$ cat src/rtl/contador_regressivo_mmss_pkg.sv
// Shared types and constants for the MM:SS countdown timer.
package contador_pkg;

  localparam int DIGIT_W   = 4;
  localparam int SEC_U_MAX = 9;
  localparam int SEC_T_MAX = 5;
  localparam int MIN_U_MAX = 9;

  typedef logic [DIGIT_W-1:0] digit_t;

  typedef enum logic [1:0] {
    IDLE  = 2'd0,
    RUN   = 2'd1,
    PAUSE = 2'd2,
    DONE  = 2'd3
  } state_t;

  function automatic digit_t clamp_digit(digit_t d, digit_t mx);
    return (d > mx) ? mx : d;
  endfunction

endpackage

$ cat src/rtl/contador_regressivo_mmss_if.sv
// Control, preset and display bus of the countdown timer; the timer is the slave.
interface contador_regressivo_mmss_if;
  import contador_pkg::*;

  logic   tick, load, start, stop;
  digit_t preset_min_t, preset_min_u, preset_sec_t, preset_sec_u;
  digit_t min_t, min_u, sec_t, sec_u;
  logic   running, zero, done;

  modport master (
    output tick, load, start, stop,
    output preset_min_t, preset_min_u, preset_sec_t, preset_sec_u,
    input  min_t, min_u, sec_t, sec_u, running, zero, done
  );

  modport slave (
    input  tick, load, start, stop,
    input  preset_min_t, preset_min_u, preset_sec_t, preset_sec_u,
    output min_t, min_u, sec_t, sec_u, running, zero, done
  );
endinterface

$ cat src/rtl/contador_regressivo_mmss_digito.sv
// One BCD down-counter digit, modulo MAX+1; load wins over enable.
module digito_regressivo
  import contador_pkg::*;
#(
  parameter int MAX = 9
) (
  input  logic   clk,
  input  logic   reset,
  input  logic   en_i,
  input  logic   load_i,
  input  digit_t load_val_i,
  output digit_t q_o,
  output logic   borrow_o
);

  digit_t q_q, q_d;

  always_comb begin
    q_d = q_q;
    if (load_i)     q_d = load_val_i;
    else if (en_i)  q_d = (q_q == '0) ? digit_t'(MAX) : q_q - digit_t'(1);
  end

  always_ff @(posedge clk) begin
    if (!reset) q_q <= '0;
    else        q_q <= q_d;
  end

  assign q_o      = q_q;
  assign borrow_o = en_i && (q_q == '0);

endmodule

$ cat src/rtl/contador_regressivo_mmss.sv
// MM:SS countdown timer: four chained BCD down-digits plus an IDLE/RUN/PAUSE/DONE FSM.
// Optional periodic reload on expiry: define CONTADOR_AUTO_RELOAD_EN.
module contador_regressivo_mmss
  import contador_pkg::*;
#(
  parameter int MIN_TENS_MAX = 5
) (
  input logic clk,
  input logic reset,
  contador_regressivo_mmss_if.slave bus
);

  // Digit index: 0=sec_u, 1=sec_t, 2=min_u, 3=min_t
  localparam int MAXV [4] = '{SEC_U_MAX, SEC_T_MAX, MIN_U_MAX, MIN_TENS_MAX};

  state_t state_q, state_d;
  logic   done_q, done_d;
  logic   dec, reload, ld;
  logic   nonzero, last_sec;
  logic   [3:0] brw;
  digit_t [3:0] q, pre, ld_val;

  assign pre[0] = clamp_digit(bus.preset_sec_u, digit_t'(SEC_U_MAX));
  assign pre[1] = clamp_digit(bus.preset_sec_t, digit_t'(SEC_T_MAX));
  assign pre[2] = clamp_digit(bus.preset_min_u, digit_t'(MIN_U_MAX));
  assign pre[3] = clamp_digit(bus.preset_min_t, digit_t'(MIN_TENS_MAX));

`ifdef CONTADOR_AUTO_RELOAD_EN
  digit_t [3:0] shadow_q;
  logic         shadow_nz;

  always_ff @(posedge clk) begin
    if (!reset)        shadow_q <= '0;
    else if (bus.load) shadow_q <= pre;
  end

  assign shadow_nz = |shadow_q;
  assign ld_val    = bus.load ? pre : shadow_q;
`else
  assign ld_val    = pre;
`endif

  assign nonzero  = |q;
  assign last_sec = (q == {digit_t'(0), digit_t'(0), digit_t'(0), digit_t'(1)});
  assign ld       = bus.load | reload;

  always_comb begin
    state_d = state_q;
    done_d  = 1'b0;
    dec     = 1'b0;
    reload  = 1'b0;
    if (bus.load) state_d = IDLE;
    else begin
      unique case (state_q)
        IDLE:  if (!bus.stop && bus.start && nonzero) state_d = RUN;
        RUN: begin
          if (bus.stop) state_d = PAUSE;
          else if (bus.tick && nonzero) begin
            dec = 1'b1;
            if (last_sec) begin
              done_d = 1'b1;
`ifdef CONTADOR_AUTO_RELOAD_EN
              if (shadow_nz) reload  = 1'b1;
              else           state_d = DONE;
`else
              state_d = DONE;
`endif
            end
          end
        end
        PAUSE: if (!bus.stop && bus.start) state_d = RUN;
        DONE:  ;
        default: state_d = IDLE;
      endcase
    end
  end

  always_ff @(posedge clk) begin
    if (!reset) begin
      state_q <= IDLE;
      done_q  <= 1'b0;
    end else begin
      state_q <= state_d;
      done_q  <= done_d;
    end
  end

  // Borrow ripples upward; min_t never borrows since dec is gated on a nonzero count.
  for (genvar i = 0; i < 4; i++) begin : g_dig
    digito_regressivo #(.MAX(MAXV[i])) u_dig (
      .clk        (clk),
      .reset      (reset),
      .en_i       ((i == 0) ? dec : brw[(i == 0) ? 0 : i-1]),
      .load_i     (ld),
      .load_val_i (ld_val[i]),
      .q_o        (q[i]),
      .borrow_o   (brw[i])
    );
  end

  assign bus.sec_u   = q[0];
  assign bus.sec_t   = q[1];
  assign bus.min_u   = q[2];
  assign bus.min_t   = q[3];
  assign bus.running = (state_q == RUN);
  assign bus.zero    = !nonzero;
  assign bus.done    = done_q;

endmodule

$ cat src/flat_wrapper.sv
// flat-port wrapper written by rule: the top's interface ports become plain ports
module contador_regressivo_mmss_flat import contador_pkg::*;
#(
  parameter int MIN_TENS_MAX = 5
)
  (clk, reset, bus_tick, bus_load, bus_start, bus_stop, bus_preset_min_t, bus_preset_min_u, bus_preset_sec_t, bus_preset_sec_u, bus_min_t, bus_min_u, bus_sec_t, bus_sec_u, bus_running, bus_zero, bus_done);
  contador_regressivo_mmss_if bus_i ();
  input logic clk;
  input logic reset;
  input wire logic [$bits(bus_i.tick)-1:0] bus_tick;
  input wire logic [$bits(bus_i.load)-1:0] bus_load;
  input wire logic [$bits(bus_i.start)-1:0] bus_start;
  input wire logic [$bits(bus_i.stop)-1:0] bus_stop;
  input wire logic [$bits(bus_i.preset_min_t)-1:0] bus_preset_min_t;
  input wire logic [$bits(bus_i.preset_min_u)-1:0] bus_preset_min_u;
  input wire logic [$bits(bus_i.preset_sec_t)-1:0] bus_preset_sec_t;
  input wire logic [$bits(bus_i.preset_sec_u)-1:0] bus_preset_sec_u;
  output wire logic [$bits(bus_i.min_t)-1:0] bus_min_t;
  output wire logic [$bits(bus_i.min_u)-1:0] bus_min_u;
  output wire logic [$bits(bus_i.sec_t)-1:0] bus_sec_t;
  output wire logic [$bits(bus_i.sec_u)-1:0] bus_sec_u;
  output wire logic [$bits(bus_i.running)-1:0] bus_running;
  output wire logic [$bits(bus_i.zero)-1:0] bus_zero;
  output wire logic [$bits(bus_i.done)-1:0] bus_done;
  assign bus_i.tick = bus_tick;
  assign bus_i.load = bus_load;
  assign bus_i.start = bus_start;
  assign bus_i.stop = bus_stop;
  assign bus_i.preset_min_t = bus_preset_min_t;
  assign bus_i.preset_min_u = bus_preset_min_u;
  assign bus_i.preset_sec_t = bus_preset_sec_t;
  assign bus_i.preset_sec_u = bus_preset_sec_u;
  assign bus_min_t = bus_i.min_t;
  assign bus_min_u = bus_i.min_u;
  assign bus_sec_t = bus_i.sec_t;
  assign bus_sec_u = bus_i.sec_u;
  assign bus_running = bus_i.running;
  assign bus_zero = bus_i.zero;
  assign bus_done = bus_i.done;
  contador_regressivo_mmss #(.MIN_TENS_MAX(MIN_TENS_MAX)) u_core (.clk(clk), .reset(reset), .bus(bus_i));
endmodule
$ cat config.mk
export PLATFORM = ihp-sg13g2
export DESIGN_NAME = contador_regressivo_mmss_flat
export DESIGN_NICKNAME = d
export VERILOG_FILES = /design/src/rtl/contador_regressivo_mmss_pkg.sv /design/src/rtl/contador_regressivo_mmss_if.sv /design/src/rtl/contador_regressivo_mmss_digito.sv /design/src/rtl/contador_regressivo_mmss.sv /design/src/flat_wrapper.sv
export SDC_FILE = /design/constraint.sdc
export NUM_CORES = 1
export LEC_CHECK = 0
export ABC_CLOCK_PERIOD_IN_PS = 1250
export BUFFER_PORTS_ARGS = -buffer_cell sg13g2_buf_2
export CORE_MARGIN = 18
export CORE_UTILIZATION = 52
export DETAILED_ROUTE_END_ITERATION = 6
export PLACE_DENSITY = 0.86
export SYNTH_ARGS = -nofsm -noshare
export SYNTH_HDL_FRONTEND = slang
export SYNTH_SLANG_ARGS = --single-unit
$ cat constraint.sdc
create_clock -name clk -period 1.25 [get_ports clk]
set_input_delay 0.125 -clock clk [delete_from_list [all_inputs] [get_ports clk]]
set_output_delay 0.125 -clock clk [all_outputs]
set_load 0.02 [all_outputs]
Yosys cells after proc, flatten, opt, wreduce, memory -nomap -nowiden --
Index checks and enable logic that the tools add are counted.
Word-level totals: flip-flop bits (word level) 19, output and inout bits 19, logic and storage cells 73
Operators by class: bitwise gates (word level) 3, reduce and logical (&&, ||, !) cells 22, multiplexer cells 27, $add $sub $neg 4, order comparisons 4, eq/ne operators 7
Operators by type and width (count):
- 4-bit two-way mux | 16
- 16-bit by 1-bit equality test with 1-bit output, second input constant | 1
- 4-bit zero test | 4
- 16-bit OR reduction | 1
- 4-bit by 1-bit subtractor with 4-bit output, second input constant | 4
- 2-bit two-way mux | 5
- 4-bit by 3-bit > comparator with 1-bit output, second input constant | 2
- 4-bit > comparator, second input constant | 2
- 2-bit nonzero test | 4
- 1-bit logical AND | 6
- 3-bit by 2-bit != test with 1-bit output, second input constant | 2
- 2-bit one-hot mux with 3 select lines | 1
- 1-bit two-way mux | 5
- 5-bit AND reduction | 1
- 5-bit OR reduction | 1
- 2-bit by 1-bit != test with 1-bit output, second input constant | 2
- 1-bit NOT | 3
- 3-bit nonzero test | 1
- 2-bit by 1-bit equality test with 1-bit output, second input constant | 1
- 2-bit equality test, second input constant | 1
- 1-bit zero test | 2
- 2-bit zero test | 1
- 2-bit OR reduction | 1

Longest topological paths before layout --
depth in word-level cells 11, gate-level depth with buffers 7

Cells and area by module --
A second synthesis with hierarchy kept.
Second synthesis, totals: cell total of the unflattened synthesis 170, area, all modules 2353.3 sq um
Modules (own cells, without submodules):
- digito_regressivo (u_core.g_dig[0].u_dig ...) | area an instance 446.3 sq um, seq. area each 196.0 sq um, cells an instance 30, instances 2
- digito_regressivo (u_core.g_dig[1].u_dig ...) | area an instance 444.5 sq um, seq. area each 196.0 sq um, cells an instance 31, instances 2
- contador_regressivo_mmss | area an instance 571.5 sq um, seq. area each 147.0 sq um, cells an instance 48, instances 1

Worst setup path after synthesis --
Ideal clock, no wire load.
path type flip-flop to flip-flop, start register u_core.g_dig[0].u_dig.q_q[3], end register u_core.g_dig[2].u_dig.q_q[0], clock period less this slack 1.151 ns, cell stages (with the launch flop) 7, setup time 0.118 ns, data required time 1.132 ns, data arrival time 1.033 ns, buffers on the path 1, path slack 0.099 ns, cells stage by stage dfrbpq_1 nor4_2 nand3_1 buf_4 or4_1 a21oi_1 nand2b_1
Between the ends: cells in the longest elaborated chain, start to end 9
RTL lines:
- from (decl) | RTL line contador_regressivo_mmss_digito.sv:16 | digit_t q_q, q_d;
- from (signal assigned) | RTL line contador_regressivo_mmss_digito.sv:26 | else q_q <= q_d;
- 16-bit OR reduction | RTL line contador_regressivo_mmss.sv:43 | assign nonzero = |q;
- 1-bit logical AND | RTL line contador_regressivo_mmss.sv:58 | else if (bus.tick && nonzero) begin
- 1-bit two-way mux | RTL line contador_regressivo_mmss.sv:58
- 1-bit two-way mux | RTL line contador_regressivo_mmss.sv:57 | if (bus.stop) state_d = PAUSE;
- 1-bit two-way mux | RTL line contador_regressivo_mmss.sv:54 | unique case (state_q)
- 1-bit two-way mux | RTL line contador_regressivo_mmss.sv:52 | if (bus.load) state_d = IDLE;
- 1-bit logical AND * (2 in a row) | RTL line contador_regressivo_mmss_digito.sv:30 | assign borrow_o = en_i && (q_q == '0);
- 2-bit nonzero test (no line) *
- to (signal assigned) | RTL line contador_regressivo_mmss_digito.sv:26
- to (decl) | RTL line contador_regressivo_mmss_digito.sv:16
Mark *: on every way between the ends. The rest lies on a longest branch, timed or not. A chain may end at the register's enable or synchronous reset.

Worst setup path in the final report --
start register u_core.g_dig[1].u_dig.q_q[3], end register u_core.g_dig[2].u_dig.q_q[3]
Between the ends: cells in the longest elaborated chain, start to end 9
RTL lines (RTL line):
- from (decl) | contador_regressivo_mmss_digito.sv:16
- from (signal assigned) | contador_regressivo_mmss_digito.sv:26
- 16-bit OR reduction | contador_regressivo_mmss.sv:43
- 1-bit logical AND | contador_regressivo_mmss.sv:58
- 1-bit two-way mux | contador_regressivo_mmss.sv:58
- 1-bit two-way mux | contador_regressivo_mmss.sv:57
- 1-bit two-way mux | contador_regressivo_mmss.sv:54
- 1-bit two-way mux | contador_regressivo_mmss.sv:52
- 1-bit logical AND | contador_regressivo_mmss_digito.sv:30
- 1-bit logical AND * | contador_regressivo_mmss_digito.sv:30
- 2-bit nonzero test (no line) *
Marked as above.

==> flow_summary.json <==
{
  "wl_per_cell_microns": 22.12,
  "synth_area_per_cell_sq_um": 14.56,
  "synth_comb_area_leader": "simple AND/OR/NAND/NOR gates",
  "die_height_microns": 101.5,
  "power.density_nw_per_um2": 453.9,
  "p_leak_nw": 92.84,
  "nWellTaps": 0,
  "rows": 17,
  "ys_seq_area_share_pct": 41.78,
  "slowest_delay_ps": 280,
  "start_util_pct": 53.51,
  "irDropWorstVdd_uv": 5203,
  "dp_hpwl_microns": 4170,
  "portBuffers": 40,
  "clk_latency_ps": 200,
  "crit_path_end_kind": "register",
  "worst-endpoint-required_ps": 1320,
  "syn-cell-area_sq_um": 2228,
  "grt_max_degree": 9,
  "drive_gt1_share_pct": 26.96,
  "antenna_found_initial": 0,
  "track_usage_pct": 7.164,
  "synth-main-ff-cell": "dfrbpq_1",
  "synth.distinct_cells": 31,
  "n_antenna_cell": 0,
  "dp.cells": 221,
  "hold_path_depth": 3,
  "fill_cells": 226,
  "core_area_sq_um": 4164,
  "start_kind": "register",
  "totalWireLength_microns": 5088,
  "cts_tree": "built",
  "hold_viol_final": 0,
  "rsz0062_at_grt": "true",
  "synth_compound_area_share_pct": 19.30,
  "synthMuxAreaShare_pct": 1.629,
  "numCtsBuffers": 5,
  "final-setup-viol-count": 0,
  "min_period_over_period_pct": 93.74,
  "hold_class": "input port to register",
  "dieArea_sq_um": 10290,
  "cts_max_path_buffers": 2,
  "synthCells": 153,
  "p_total_mw": 1.299,
  "maxSlewViolCount": 0,
  "ys_seq_elements": 19,
  "post-route-drc-count": 0,
  "synth_simple_gate_area_share_pct": 29.72,
  "grt_overflow": 0,
  "placed_cell_area_sq_um": 2756,
  "clock.fmax_mhz": 853.4,
  "finalNonFillerCells": 230,
  "final_common_cell": "buf_2",
  "cts_sinks": 19,
  "grt_pass1_vias": 1330,
  "worst_pin_slew_ps": 313.1,
  "final_area_sq_um": 2861,
  "antenna_left": 0,
  "vias_per_cell": 5.787,
  "die_w_microns": 101.5,
  "status": "completed",
  "drt_iter0_drc": 127,
  "root_buffer": "buf_2",
  "max_cap_viol_count": 0,
  "drv_fanout": 0,
  "fin_ws_ps": 78.19,
  "skew_ps": 13.35,
  "h-tree-depth": 2,
  "crit_chain": "or4_2 -> nor3_2 -> and3_1 -> a21oi_1 -> o21ai_1",
  "path_class": "register to register",
  "mostFrequentLayoutCells": "46 x buf_2, 19 x tiehi, 18 x o21ai_1, 16 x a21oi_1, 15 x buf_1",
  "pin_count": 41,
  "syn2layout_area_growth_pct": 28.42,
  "min_period_ps": 1172,
  "fin_nets": 253,
  "slew_headroom_pct": 87.51,
  "utilization_pct": 68.71,
  "final.setup.tns_ps": 0,
  "yosysWarnings": 1,
  "gp_congestion": 0.5129,
  "critPathArrivalTime_ps": 1240,
  "worst-r2r-cell-count": 5,
  "crit_fanout": 4,
  "clkTransAtPathRegs_ps": 70,
  "preCtsSetupSlack_ps": 71.33,
  "firstDrtPassIters": 4,
  "crit_slowest_cell": "or4_2",
  "fin_hold_ws_ps": 109.1,
  "synthXorXnorAreaFrac_pct": 0.6515,
  "grt_pass1_wl_microns": 8272,
  "vias": 1331
}
worst paths after layout:
check	startpoint	endpoint	slack, ps
setup / recovery	u_core.g_dig[1].u_dig.q_o[3]	u_core.g_dig[2].u_dig.q_o[3]	80
hold reg to reg	u_core.g_dig[3].u_dig.q_o[3]	u_core.g_dig[3].u_dig.q_o[3]	300
hold / removal	bus_preset_min_t[0]	u_core.g_dig[3].u_dig.q_o[0]	110
setup reg to reg	u_core.g_dig[1].u_dig.q_o[3]	u_core.g_dig[2].u_dig.q_o[3]	80
cells in the mapped netlist (4+ instances only):
master	number	area share (%)
dfrbpq_1	19	42
nor3_1	6	2.4
nand2_1	8	2.6
o21ai_1	18	7.3
nand2b_1	8	3.3
nand3_1	14	5.7
nor4_1	4	2.0
a221oi_1	5	3.3
a21oi_1	16	6.5
nor2_1	12	3.9
inv_1	13	3.2
repair_timing:
item,CTS,global route
setup buffers,1,2
endpoints found under the hold margin,0,0
hold buffers,0,0
gates cloned,0,0
gates resized for setup,1,7
pin swaps,1,2
setup endpoints to repair,1,14
registers in the layout, indices dropped and copies added (netlist names):
name / count
u_core.g_dig.u_dig.q_o: 16
u_core.state_q: 2
u_core.bus.done: 1
metal layers:
layer / GRT usage [%] / wire length (microns) / vias to the layer above
Metal5: 0 / 0 / -
Metal4: 0 / 156 / 0
Metal3: 10.32 / 2134 / 38
Metal2: 19.63 / 2797 / 594
Metal1: - / - / 699
report_power, final:
group          total, mW  switching (mW)  internal (mW)
registers          0.875          0.0213          0.854
clock network      0.216           0.134         0.0820
logic              0.207           0.122         0.0851
cells by family (layout without fill, tap and decap cells):
logic type,after synthesis,after routing
and+or+nand+nor,69,69
xor gates and xnor gates,1,1
other,1,19
DFF,19,19
muxes,2,2
AOI/OAI and AO/OA,43,43
buffers and inverters,18,77
layout make-up:
class / instances / area [sq um] / share of cell area (%)
clock buffer: 5 / 45.36 / 1.585
clock inverter: 1 / 5.443 / 0.1902
inverter: 14 / 78.02 / 2.727
multi-input combinational: 115 / 1158 / 40.46
sequential: 19 / 941.7 / 32.91
tie: 19 / 137.9 / 4.819
timing repair buffer: 57 / 495.3 / 17.31
worst max-delay path, delay by kind of cell, from the launching register on:
family	cells	cell delay (ps)
AOI/OAI and AO/OA	2	210
DFF	1	220
and+or+nand+nor	3	610
No activity file was read; power rests on OpenSTA's default activity.
